`src/rtl/encoder_pkg.sv`:
```
// Shared definitions for the priority serializer: width helper, FSM encoding
// and the default request width.
package encoder_pkg;

    localparam int unsigned DEFAULT_WIDTH = 16;

    typedef enum logic {
        IDLE  = 1'b0,
        SERVE = 1'b1
    } state_e;

    function automatic int unsigned clog2(input int unsigned value);
        int unsigned result;
        int unsigned rem;
        result = 0;
        rem    = value - 1;
        while (rem > 0) begin
            result = result + 1;
            rem    = rem >> 1;
        end
        return result;
    endfunction

endpackage

```
`src/rtl/prio_enc.sv`:
```
// Combinational priority encoder: reports the index of the winning set bit,
// lowest index first or highest index first.
module prio_enc
    import encoder_pkg::*;
#(
    parameter int unsigned WIDTH     = DEFAULT_WIDTH,
    parameter int unsigned LSB_FIRST = 1,
    localparam int unsigned OUT_W    = clog2(WIDTH)
) (
    input  logic [WIDTH-1:0] req,
    output logic [OUT_W-1:0] idx,
    output logic             any_set
);

    // Scan away from the winning end so the winner is the last write.
    always_comb begin
        idx     = '0;
        any_set = |req;
        for (int i = 0; i < int'(WIDTH); i++) begin
            if (LSB_FIRST != 0) begin
                if (req[int'(WIDTH) - 1 - i]) begin
                    idx = OUT_W'(int'(WIDTH) - 1 - i);
                end
            end else begin
                if (req[i]) begin
                    idx = OUT_W'(i);
                end
            end
        end
    end

endmodule

```
`src/rtl/prio_serializer.sv`:
```
// Accepts a request vector and emits the index of each set bit, one per
// accepted output transfer, in priority order.
module prio_serializer
    import encoder_pkg::*;
#(
    parameter int unsigned WIDTH     = DEFAULT_WIDTH,
    parameter int unsigned LSB_FIRST = 1,
    localparam int unsigned OUT_W    = clog2(WIDTH)
) (
    input  logic             clk,
    input  logic             rst_n,
    input  logic             enable,
    input  logic [WIDTH-1:0] encoder_in,
    input  logic             in_valid,
    output logic             in_ready,
    output logic [OUT_W-1:0] binary_out,
    output logic             out_valid,
    input  logic             out_ready,
    output logic             out_last,
    output logic             zero_in
);

    state_e           state_q, state_d;
    logic [WIDTH-1:0] pending_q, pending_d;
    logic             zero_in_q, zero_in_d;

    logic [OUT_W-1:0] enc_idx;
    logic             enc_any;
    logic             serving;
    logic             single_bit;
    logic             accept;
    logic             transfer;

    prio_enc #(
        .WIDTH     (WIDTH),
        .LSB_FIRST (LSB_FIRST)
    ) u_prio_enc (
        .req     (pending_q),
        .idx     (enc_idx),
        .any_set (enc_any)
    );

    // Outputs decode registered state only; rst_n forces them quiet while held.
    assign serving    = rst_n && (state_q == SERVE);
    assign single_bit = enc_any && ((pending_q & (pending_q - WIDTH'(1))) == '0);

    assign in_ready   = rst_n && enable && (state_q == IDLE);
    assign out_valid  = serving;
    assign binary_out = serving ? enc_idx : '0;
    assign out_last   = serving && single_bit;
    assign zero_in    = zero_in_q;

    assign accept     = in_valid && in_ready;
    assign transfer   = out_valid && out_ready;

    always_comb begin
        state_d   = state_q;
        pending_d = pending_q;
        zero_in_d = 1'b0;
        case (state_q)
            IDLE: begin
                if (accept) begin
                    if (encoder_in == '0) begin
                        zero_in_d = 1'b1;
                    end else begin
                        pending_d = encoder_in;
                        state_d   = SERVE;
                    end
                end
            end
            SERVE: begin
                if (transfer) begin
                    pending_d = pending_q & ~(WIDTH'(1) << enc_idx);
                    if (out_last) begin
                        state_d = IDLE;
                    end
                end
            end
            default: begin
                state_d = IDLE;
            end
        endcase
    end

    always_ff @(posedge clk) begin
        if (!rst_n) begin
            state_q   <= IDLE;
            pending_q <= '0;
            zero_in_q <= 1'b0;
        end else begin
            state_q   <= state_d;
            pending_q <= pending_d;
            zero_in_q <= zero_in_d;
        end
    end

endmodule

```
`config.mk`:
```
export PLATFORM = asap7
export DESIGN_NAME = prio_serializer
export DESIGN_NICKNAME = d
export VERILOG_FILES = /design/src/rtl/encoder_pkg.sv /design/src/rtl/prio_enc.sv /design/src/rtl/prio_serializer.sv
export SDC_FILE = /design/constraint.sdc
export NUM_CORES = 1
export LEC_CHECK = 0
export ABC_AREA = 1
export BUFFER_PORTS_ARGS = -buffer_cell BUFx3_ASAP7_75t_R
export CORE_UTILIZATION = 45
export CORNER = BC
export CTS_BUF_LIST = BUFx4_ASAP7_75t_R BUFx8_ASAP7_75t_R
export DETAILED_ROUTE_END_ITERATION = 10
export GPL_TIMING_DRIVEN = 0
export PLACE_DENSITY = 0.76
export SYNTH_ARGS = -nofsm -noshare
export SYNTH_HDL_FRONTEND = slang
export SYNTH_SLANG_ARGS = --single-unit
```
`constraint.sdc`:
```
# times in ps, capacitances in fF
create_clock -name clk -period 280 [get_ports clk]
set_input_delay 0 -clock clk [delete_from_list [all_inputs] [get_ports clk]]
set_output_delay 0 -clock clk [all_outputs]
set_load 10 [all_outputs]
```
==> results of run 1 <==
==> cell type report <==
class | instances | area share, %
multi-input cells | 150 | 52.2
flip-flops and latches | 18 | 18.3
repair buffers | 59 | 16.4
well taps | 50 | 5.07
inverters | 26 | 4.11
plain buffers | 8 | 2.28
clock buffers | 4 | 1.67
==> worst max path at each step <==
stage / slack, ps / startpoint / depth (start not counted) / endpoint
final: 25 / pending_q[0] / 10 / out_last
after global routing: 18 / pending_q[1] / 10 / out_last
after CTS: 27 / pending_q[0] / 10 / out_last
after detailed placement: 65 / pending_q[0] / 11 / state_q
after global placement: 65 / pending_q[0] / 11 / state_q
after floorplan: 70 / state_q / 8 / pending_q[13]
==> per-layer routing <==
metal  part of all wire, %  global-route usage, %  vias to the layer above
M1                       -                      -                      793
M2                      40                   17.9                      999
M3                      46                   15.3                      113
M4                      11                   2.08                       14
M5                     2.7                   2.29                        0
M6                       0                      0                        0
M7                       0                      0                        -
==> per-stage QoR <==
stage | instances | power (mW)
6_report | 315 | 0.352
5_1_grt | 315 | 0.362
4_1_cts | 315 | 0.353
3_5_place_dp | 280 | 0.270
3_3_place_gp | 280 | 0.270
2_1_floorplan | 202 | 0.246
==> where the power goes <==
group,internal [mW],switching [mW],leakage [nW]
logic,0.0686,0.0913,14.8
registers,0.107,0.00964,2.93
clock network,0.0418,0.0339,0.381
total,0.218,0.135,18.1
==> worst min-delay path, cell delays in order <==
cell and delay [ps]:
BUFx2 11, BUFx3 12, NAND2x1 8, AOI21x1 7, INVx1 9, NAND2x2 6
==> registers in the layout, summed over array words and instances (netlist names) <==
signal and cells:
zero_in 1, pending_q 16, state_q 1
==> cell families after synthesis <==
family                     after synthesis  share of synthesized area (%)
and+or+nand+nor                         82                           36.2
buffers and inverters                   34                           8.32
adders and majority gates                1                          0.594
AOI/OAI and AO/OA                       67                           31.2
DFF                                     18                           23.8
==> synthesized netlist by cell type <==
library cell  count
AND3x2            1
NOR2x1           22
BUFx6f            1
AND2x2            7
AND3x1            6
OA21x2           16
MAJx2             1
NOR3x1            1
OR4x1             4
OA211x2           3
OAI21x1          11
NAND2x1          27
OR2x2             1
INVx4             1
AND5x1            1
NAND3x1           2
NOR2x2            3
AND4x1            2
BUFx2             7
AOI21x1          13
AO21x1           24
INVx1            25
DFFHQNx1         18
NAND2x2           5
==> results_dict.tcl, run 1 <==
set metrics [dict create \
    wl_per_cell_um 1.51 \
    drive_above_1_share_pct 41.1 \
    hold_viol 0 \
    dieArea_um2 81.1 \
    slowest_delay_ps 51 \
    cts_hold_buf 31 \
    ant_nets 0 \
    final_area_um2 28.7 \
    required_ps 280 \
    pre_cts_slack_ps 64.6 \
    drt-m2-wl_um 190 \
    maxCapViolations 0 \
    leakagePower_nw 18.1 \
    post-cts-setup-buffers 0 \
    cpMostUsedCell "NAND2x2" \
    first_iter_violations 28 \
    synth_area_leaders "DFFHQNx1 24%, NAND2x1 11%, AO21x1 9.5%" \
    worstPathArrival_ps 255 \
    cp_max_fo 5 \
    clock-sinks 18 \
    syn_to_final_growth_pct 30.1 \
    holdCritPathClass "primary input to flop" \
    synth-seq-area-share_pct 23.8 \
    clk_path_buf_depth 2 \
    fin_setup_tns_ps 0 \
    dr_wl_m3_um 218 \
    place_area_um2 26.0 \
    grt_usage_pct 7.75 \
    start_util_pct 47.0 \
    crit_buf_inv 2 \
    via_per_inst 6.09 \
    dp_hpwl_um 366 \
    min_from "in_valid" \
    boundaryPins 29 \
    htreeDepth 1 \
    reg2reg_depth 11 \
    die-height_um 9.01 \
    crit_path_end_kind "output pin" \
    peakVddDrop_v 0.00279 \
    worstPathCellList "NAND2x2 > NOR2x2 > NAND2x2 > INVx4 > NAND2x2 > NAND2x1 > OA21x2 > NAND3x1 > NOR3x1 > BUFx3" \
    timing.critical_path.max_delay_family "simple AND/OR/NAND/NOR gates" \
    synth_top_area_share_pct 23.8 \
    relSlewSlack_pct 85.1 \
    multi_input_area_um2 15.0 \
    nFillCells 271 \
    io_buffers 28 \
    yosysTopAreaCell "DFFHQNx1" \
    final_nets 287 \
    grt_pass1_wl_um 784 \
    fin_util_pct 61.1 \
    cts_buffers 3 \
    grt_max_degree 11 \
    dr.pass1.iters 2 \
    synth_nets 223 \
    rows 25 \
    regToRegSetupSlack_ps 67 \
    diodes 0 \
    regArea_um2 5.25 \
    cellPowerDensity_nw_per_um2 12300 \
    fin_skew_ps 2.22 \
    avgSynthCellArea_um2 0.109 \
    reg2reg_to "state_q" \
    core_area_um2 47.0 \
    timing.rr.start "pending_q[0]" \
    hold_depth 6 \
    clock_tree.root_cell "BUFx4" \
    synth_cell_type_count 24 \
    fp.dieW_um 9.01 \
    critPathSlowestCell "DFFHQNx1" \
    yosysWarnings 1 \
    status "finished, final reports clean" \
    drcViolationCount 0 \
    rsz0062_at_grt "false" \
    cts_tree "done" \
    fin_ws_ps 25.4 \
    insertion_delay_ps 39 \
    min_period_ps 255 \
    final_common_cell "BUFx2" \
    crit_type "flop to output pin" \
    tightestPinTransition_ps 47.8 \
    grt_pass1_vias 1816 \
    clk_pin_slew_worst_paths_ps 17 \
    cts_resized 0 \
    hold_ws_ps 1.98 \
    critPathLaunchType "flop" \
    routed-via-count 1919 \
    gr-total-overflow 0 \
    place.gp.congestion 0.496 \
    max_freq_mhz 3930 \
    synthCells 202 \
    final_cell_mix "38 x BUFx2, 28 x BUFx3, 27 x NAND2x1" \
    holdPathEnd "state_q" \
    slew_viol_final 0 \
    finalSetupViolCount 0 \
    m4_length_um 52 \
    syn-cell-area_um2 22.1 \
    ys_seq_elements 18 \
    routed_wl_um 475 \
    period_share_pct 90.9 \
]
No activity file was read; power rests on OpenSTA's default activity.
==> run 2: changes to the inputs <==
--- a/config.mk
+++ b/config.mk
@@ -12,7 +12,7 @@
 export CTS_BUF_LIST = BUFx4_ASAP7_75t_R BUFx8_ASAP7_75t_R
 export DETAILED_ROUTE_END_ITERATION = 10
 export GPL_TIMING_DRIVEN = 0
-export PLACE_DENSITY = 0.76
+export PLACE_DENSITY_LB_ADDON = 0.05
 export SYNTH_ARGS = -nofsm -noshare
 export SYNTH_HDL_FRONTEND = slang
 export SYNTH_SLANG_ARGS = --single-unit
==> constraint.sdc (replaced) <==
# times in ps, capacitances in fF
create_clock -name clk -period 310 [get_ports clk]
set_input_delay 0 -clock clk [delete_from_list [all_inputs] [get_ports clk]]
set_output_delay 0 -clock clk [all_outputs]
set_load 10 [all_outputs]
==> run 2 against run 1 <==
Net effect:
- wire length up 2.3%
- via count down 1.2%
- hold slack worse by 1.0 ps
- critical path depth did not move
- clock-buffer cell count did not move
- first-iteration DRC count down 36%
- cell area decreased by 0.51%
- sequential share of layout area is 0.093 points higher
- critical endpoint unchanged
- largest cell class unchanged
==> results_dict.tcl, run 2 (same netlist as run 1, synthesis figures left out) <==
set metrics [dict create \
    status "finished, final reports clean" \
    io_buffers 28 \
    grt_pass1_vias 1855 \
    syn_to_final_growth_pct 29.4 \
    p_total_mw 0.317 \
    clock_tree.root_cell "BUFx4" \
    dp.cells 280 \
    drcViolationCount 0 \
    rsz0062_at_grt "false" \
    htreeDepth 1 \
    rows 25 \
    min_from "encoder_in[7]" \
    dr.pass1.iters 3 \
    clk_pin_slew_worst_paths_ps 17 \
    final_cell_mix "36 x BUFx2, 28 x BUFx3, 27 x NAND2x1" \
    first_iter_violations 18 \
    dieArea_um2 81.1 \
    holdCritPathClass "primary input to flop" \
    setup.worst_path.start "pending_q[0]" \
    insertion_delay_ps 38 \
    max_flop_register "pending_q" \
    grt_pass1_wl_um 807 \
    fin_skew_ps 1.28 \
    dp_hpwl_um 383 \
    clock-sinks 18 \
    drive_above_1_share_pct 40.7 \
    hold_viol 0 \
    gr-total-overflow 0 \
    dr_wl_m3_um 234 \
    largest_reg_flops 16 \
    crit_path_end_kind "output pin" \
    cts_buffers 3 \
    highest_layer "M5" \
    cellPowerDensity_nw_per_um2 11100 \
    cts_tree "done" \
    routed_wl_um 486 \
    leakagePower_nw 18.0 \
    peakVddDrop_v 0.00303 \
    fin_util_pct 60.8 \
    start_util_pct 47.0 \
    wl_per_cell_um 1.55 \
    min_period_ps 255 \
    via_per_inst 6.06 \
    timing.rr.start "pending_q[0]" \
    fin_setup_tns_ps 0 \
    diodes 0 \
    regToRegSetupSlack_ps 97 \
    crit_type "flop to output pin" \
    period_share_pct 82.2 \
    die-height_um 9.01 \
    tightestPinTransition_ps 47.8 \
    finalNonFillerCells 313 \
    grt_usage_pct 8.02 \
    finalSetupViolCount 0 \
    cp_max_fo 5 \
    final_nets 285 \
    m4_length_um 45 \
    boundaryPins 29 \
    drt-m2-wl_um 196 \
    relSlewSlack_pct 85.1 \
    grt_max_degree 11 \
    maxCapViolations 0 \
    routed-via-count 1896 \
    fp.dieW_um 9.01 \
    worstPathArrival_ps 255 \
    place.gp.congestion 0.523 \
    critPathLaunchType "flop" \
    slew_viol_final 0 \
    final_common_cell "BUFx2" \
    required_ps 310 \
    clk_path_buf_depth 2 \
    ant_nets 0 \
    max_freq_mhz 3920 \
    core_area_um2 47.0 \
]
==> run 2: changes by cell type in the layout (fill, tap and decap cells not counted) <==
| cell | previous run | this run |
|---|---|---|
| BUFx2 | 38 | 36 |
==> run 2: stage by stage <==
stage	cell area (µm²)	setup WS, ps	hold WS (ps)
2_1_floorplan	22.1	99.6	0.675
3_3_place_gp	26.0	93.8	13.4
3_5_place_dp	26.0	93.6	13.8
4_1_cts	28.6	55.9	0.199
5_1_grt	28.6	47.4	0.270
6_report	28.6	55.1	0.957
==> run 2: power by group <==
part           total [mW]  switching, mW  internal [mW]
clock network      0.0676         0.0299         0.0377
logic               0.144         0.0827         0.0615
registers           0.106        0.00865         0.0970
==> run 2: routing by layer <==
metal	up-vias	GRT usage [%]
M1	789	-
M2	1008	17.6
M3	88	16.6
M4	11	3.28
M5	0	1.20
M6	0	0
M7	-	0
==> run 2: critical path, stage by stage (launching register included) <==
cell and delay (ps):
DFFHQNx1 51, NAND2x2 21, NOR2x2 18, NAND2x2 19
INVx4 9, NAND2x2 15, NAND2x1 15, OA21x2 17
NAND3x1 10, NOR3x1 14, BUFx3 22
==> run 2: final timing paths <==
| path | to | cells past startpoint |
|---|---|---|
| min | pending_q[7] | 4 |
| max | out_last | 10 |
| max reg2reg | state_q | 11 |
| min reg2reg | pending_q[2] | 2 |
==> run 2: final cells by class <==
cell class	count	area [µm²]
Buffer	8	0.656
Clock buffer	4	0.481
Fill cell	288	18.4
Inverter	26	1.18
Multi-Input combinational cell	150	15.0
Sequential cell	18	5.25
Tap cell	50	1.46
Timing Repair Buffer	57	4.56
==> run 2: what timing repair did <==
action                                 in CTS  in global routing
endpoints found under the hold margin      17                  0
hold buffers                               29                  0
gates resized for setup                     0                  0
setup buffers                               0                  0
setup endpoints to repair                   0                  0
==> run 3: changes to the inputs <==
--- a/config.mk
+++ b/config.mk
@@ -5,7 +5,7 @@
 export SDC_FILE = /design/constraint.sdc
 export NUM_CORES = 1
 export LEC_CHECK = 0
-export ABC_AREA = 1
+export ABC_AREA = 0
 export BUFFER_PORTS_ARGS = -buffer_cell BUFx3_ASAP7_75t_R
 export CORE_UTILIZATION = 45
 export CORNER = BC
==> constraint.sdc (replaced) <==
# times in ps, capacitances in fF
create_clock -name clk -period 250 [get_ports clk]
set_input_delay 0 -clock clk [delete_from_list [all_inputs] [get_ports clk]]
set_output_delay 0 -clock clk [all_outputs]
set_load 10 [all_outputs]
==> run 3 against run 2 <==
Net effect:
- critical path depth shrank 3
- hold slack worse by 0.40 ps
- via count down 3.1%
- non-clock buffer count rose by 4
- critical endpoint unchanged
- largest power group unchanged
- highest routed layer unchanged
==> results_dict.tcl, run 3 <==
set metrics [dict create \
    grt_max_degree 11 \
    synthCells 182 \
    clk_path_buf_depth 2 \
    timing.rr.start "pending_q[0]" \
    fin_ws_ps 3.83 \
    fin_skew_ps 1.64 \
    die-height_um 8.76 \
    dr.pass1.iters 4 \
    wl_per_cell_um 1.60 \
    critPathLaunchType "flop" \
    synth_common_cells "20 x AND2x2, 19 x AO21x1, 19 x OA21x2" \
    synth_top_area_share_pct 25.5 \
    max_freq_mhz 4060 \
    rows 24 \
    grt_usage_pct 7.42 \
    max_flop_register "pending_q" \
    leakagePower_nw 20.1 \
    required_ps 250 \
    routed-via-count 1837 \
    clk_pin_slew_worst_paths_ps 16 \
    cellPowerDensity_nw_per_um2 12100 \
    io_buffers 27 \
    worstPathArrival_ps 246 \
    status "finished, final reports clean" \
    place.gp.congestion 0.504 \
    cp_max_fo 10 \
    largest_reg_flops 16 \
    core_area_um2 43.4 \
    first_iter_violations 36 \
    holdCritPathClass "primary input to flop" \
    routed_wl_um 459 \
    boundaryPins 29 \
    synth_nets 203 \
    ant_nets 0 \
    final_cell_mix "32 x BUFx3, 31 x BUFx2, 20 x AND2x2" \
    final_area_um2 27.3 \
    min_period_ps 246 \
    synth_cell_type_count 25 \
    critPathCapture "out_last" \
    crit_path_end_kind "output pin" \
    final_common_cell "BUFx3" \
    grt_pass1_wl_um 735 \
    clock_tree.root_cell "BUFx4" \
    cts_tree "done" \
    p_int_mw 0.230 \
    dieArea_um2 76.7 \
    syn_to_final_growth_pct 32.8 \
    final_nets 260 \
    start_util_pct 47.4 \
    regToRegSetupSlack_ps 42 \
    htreeDepth 1 \
    switching_share_pct 30.4 \
    synth_area_leaders "DFFHQNx1 26%, OA21x2 9.4%, AND2x2 8.5%" \
    via_per_inst 6.42 \
    switchingPower_mw 0.101 \
    drive_above_1_share_pct 54.6 \
    fp.dieW_um 8.76 \
    peakVddDrop_v 0.00231 \
    tightestPinTransition_ps 41.7 \
    synth-async-reset-ratio_pct 0 \
    synth-seq-area-share_pct 25.5 \
    cts_buffers 3 \
    ys_seq_elements 18 \
    reg2reg_depth 8 \
    pre_cts_slack_ps 23.4 \
    gr-total-overflow 0 \
    syn-cell-area_um2 20.6 \
    drcViolationCount 0 \
    yosysTopAreaCell "DFFHQNx1" \
    comb_power_share_pct 39.0 \
    finalSetupViolCount 0 \
    nFillCells 246 \
    maxCapViolations 0 \
    reg2reg_to "pending_q[14]" \
    crit_type "flop to output pin" \
    synth_ff_type "DFFHQNx1" \
    place_area_um2 24.3 \
    yosysWarnings 1 \
    pwr-share-clk_pct 24.9 \
    hold_viol 0 \
    relSlewSlack_pct 87.0 \
    diodes 0 \
    insertion_delay_ps 38 \
    yosysMostFrequentCell "AND2x2" \
    grt_pass1_vias 1742 \
    p_seq_share_pct 36.1 \
    avgSynthCellArea_um2 0.113 \
    setup.worst_path.start "pending_q[0]" \
    slew_viol_final 0 \
    dp_hpwl_um 363 \
    clock-sinks 18 \
    period_share_pct 98.5 \
]
==> run 3: cell count changes after synthesis, sizes merged, moves of 5 or more <==
cell	previous run	this run
AND2	7	20
AND4	2	10
BUF	8	17
INV	26	15
NAND2	32	10
NOR2	25	2
OAI21	11	2
OR2	1	6
==> run 3: kinds of logic (layout without fill, tap and decap cells) <==
| family | Yosys count | count (layout) | synth area share [%] |
|---|---|---|---|
| AND/OR/NAND/NOR | 67 | 67 | 30.1 |
| flip-flops | 18 | 18 | 25.5 |
| adder cells (fa/ha/maj) | 1 | 1 | 0.638 |
| buffers and inverters | 32 | 88 | 11.3 |
| AO/OA/AOI/OAI | 64 | 64 | 32.4 |
==> run 3: repair_timing <==
action / CTS / global route
gates resized for setup: 6 / 5
setup endpoints to repair: 1 / 1
endpoints found under the hold margin: 18 / 0
pin swaps: 2 / 2
hold buffers: 22 / 0
cloned: 0 / 0
setup buffers: 1 / 2
==> run 3: per-layer routing <==
metal / track usage (%) / wire (µm) / vias up
M1: - / - / 754
M2: 16.0 / 181 / 975
M3: 15.0 / 223 / 93
M4: 2.04 / 38 / 15
M5: 2.97 / 15 / 0
M6: 0 / 0 / 0
M7: 0 / 0 / -
==> run 3: final cells by class <==
cell class / count / area, µm² / share of cell area [%]
Buffer: 17 / 1.88 / 6.89
Clock buffer: 4 / 0.481 / 1.76
Inverter: 15 / 0.656 / 2.40
Multi-Input combinational cell: 132 / 13.4 / 48.9
Sequential cell: 18 / 5.25 / 19.2
Tap cell: 48 / 1.40 / 5.13
Timing Repair Buffer: 52 / 4.29 / 15.7
==> run 3: worst max-delay path: stages, from the launching register on <==
cell and delay [ps]:
DFFHQNx1 40, BUFx6f 17, AND5x2 36, AND5x2 35, AO21x1 19, AND2x2 16, AND4x1 24, BUFx6f 17
==> run 3: worst min path at each step <==
stage	startpoint	endpoint	slack (ps)	depth (start not counted)
after floorplan	in_valid	zero_in	-0.5	1
after global placement	in_valid	zero_in	11	2
after detailed placement	in_valid	zero_in	12	2
after CTS	encoder_in[9]	pending_q[9]	0.1	4
after global routing	encoder_in[10]	pending_q[10]	0.08	4
final	encoder_in[9]	pending_q[9]	0.6	4
==> run 3: per-stage QoR <==
step / cells / hold WS (ps) / power [mW] / util [%] / TNS (ps)
after floorplan: 182 / -0.538 / 0.214 / - / 0
after global placement: 257 / 11.2 / 0.236 / 56.0 / 0
after detailed placement: 257 / 11.9 / 0.237 / 56.0 / 0
after CTS: 284 / 0.0987 / 0.328 / 62.0 / 0
after global routing: 286 / 0.0813 / 0.338 / 62.9 / -0.249
final: 286 / 0.558 / 0.331 / 62.9 / 0
==> run 3: power groups by stage <==
stage / Sequential, mW / Clock (mW) / Combinational (mW)
floorplan: 0.123 / 0 / 0.0919
global placement: 0.123 / 0 / 0.113
detailed placement: 0.123 / 0 / 0.114
CTS: 0.119 / 0.0830 / 0.126
global route: 0.119 / 0.0858 / 0.133
finish: 0.119 / 0.0824 / 0.129
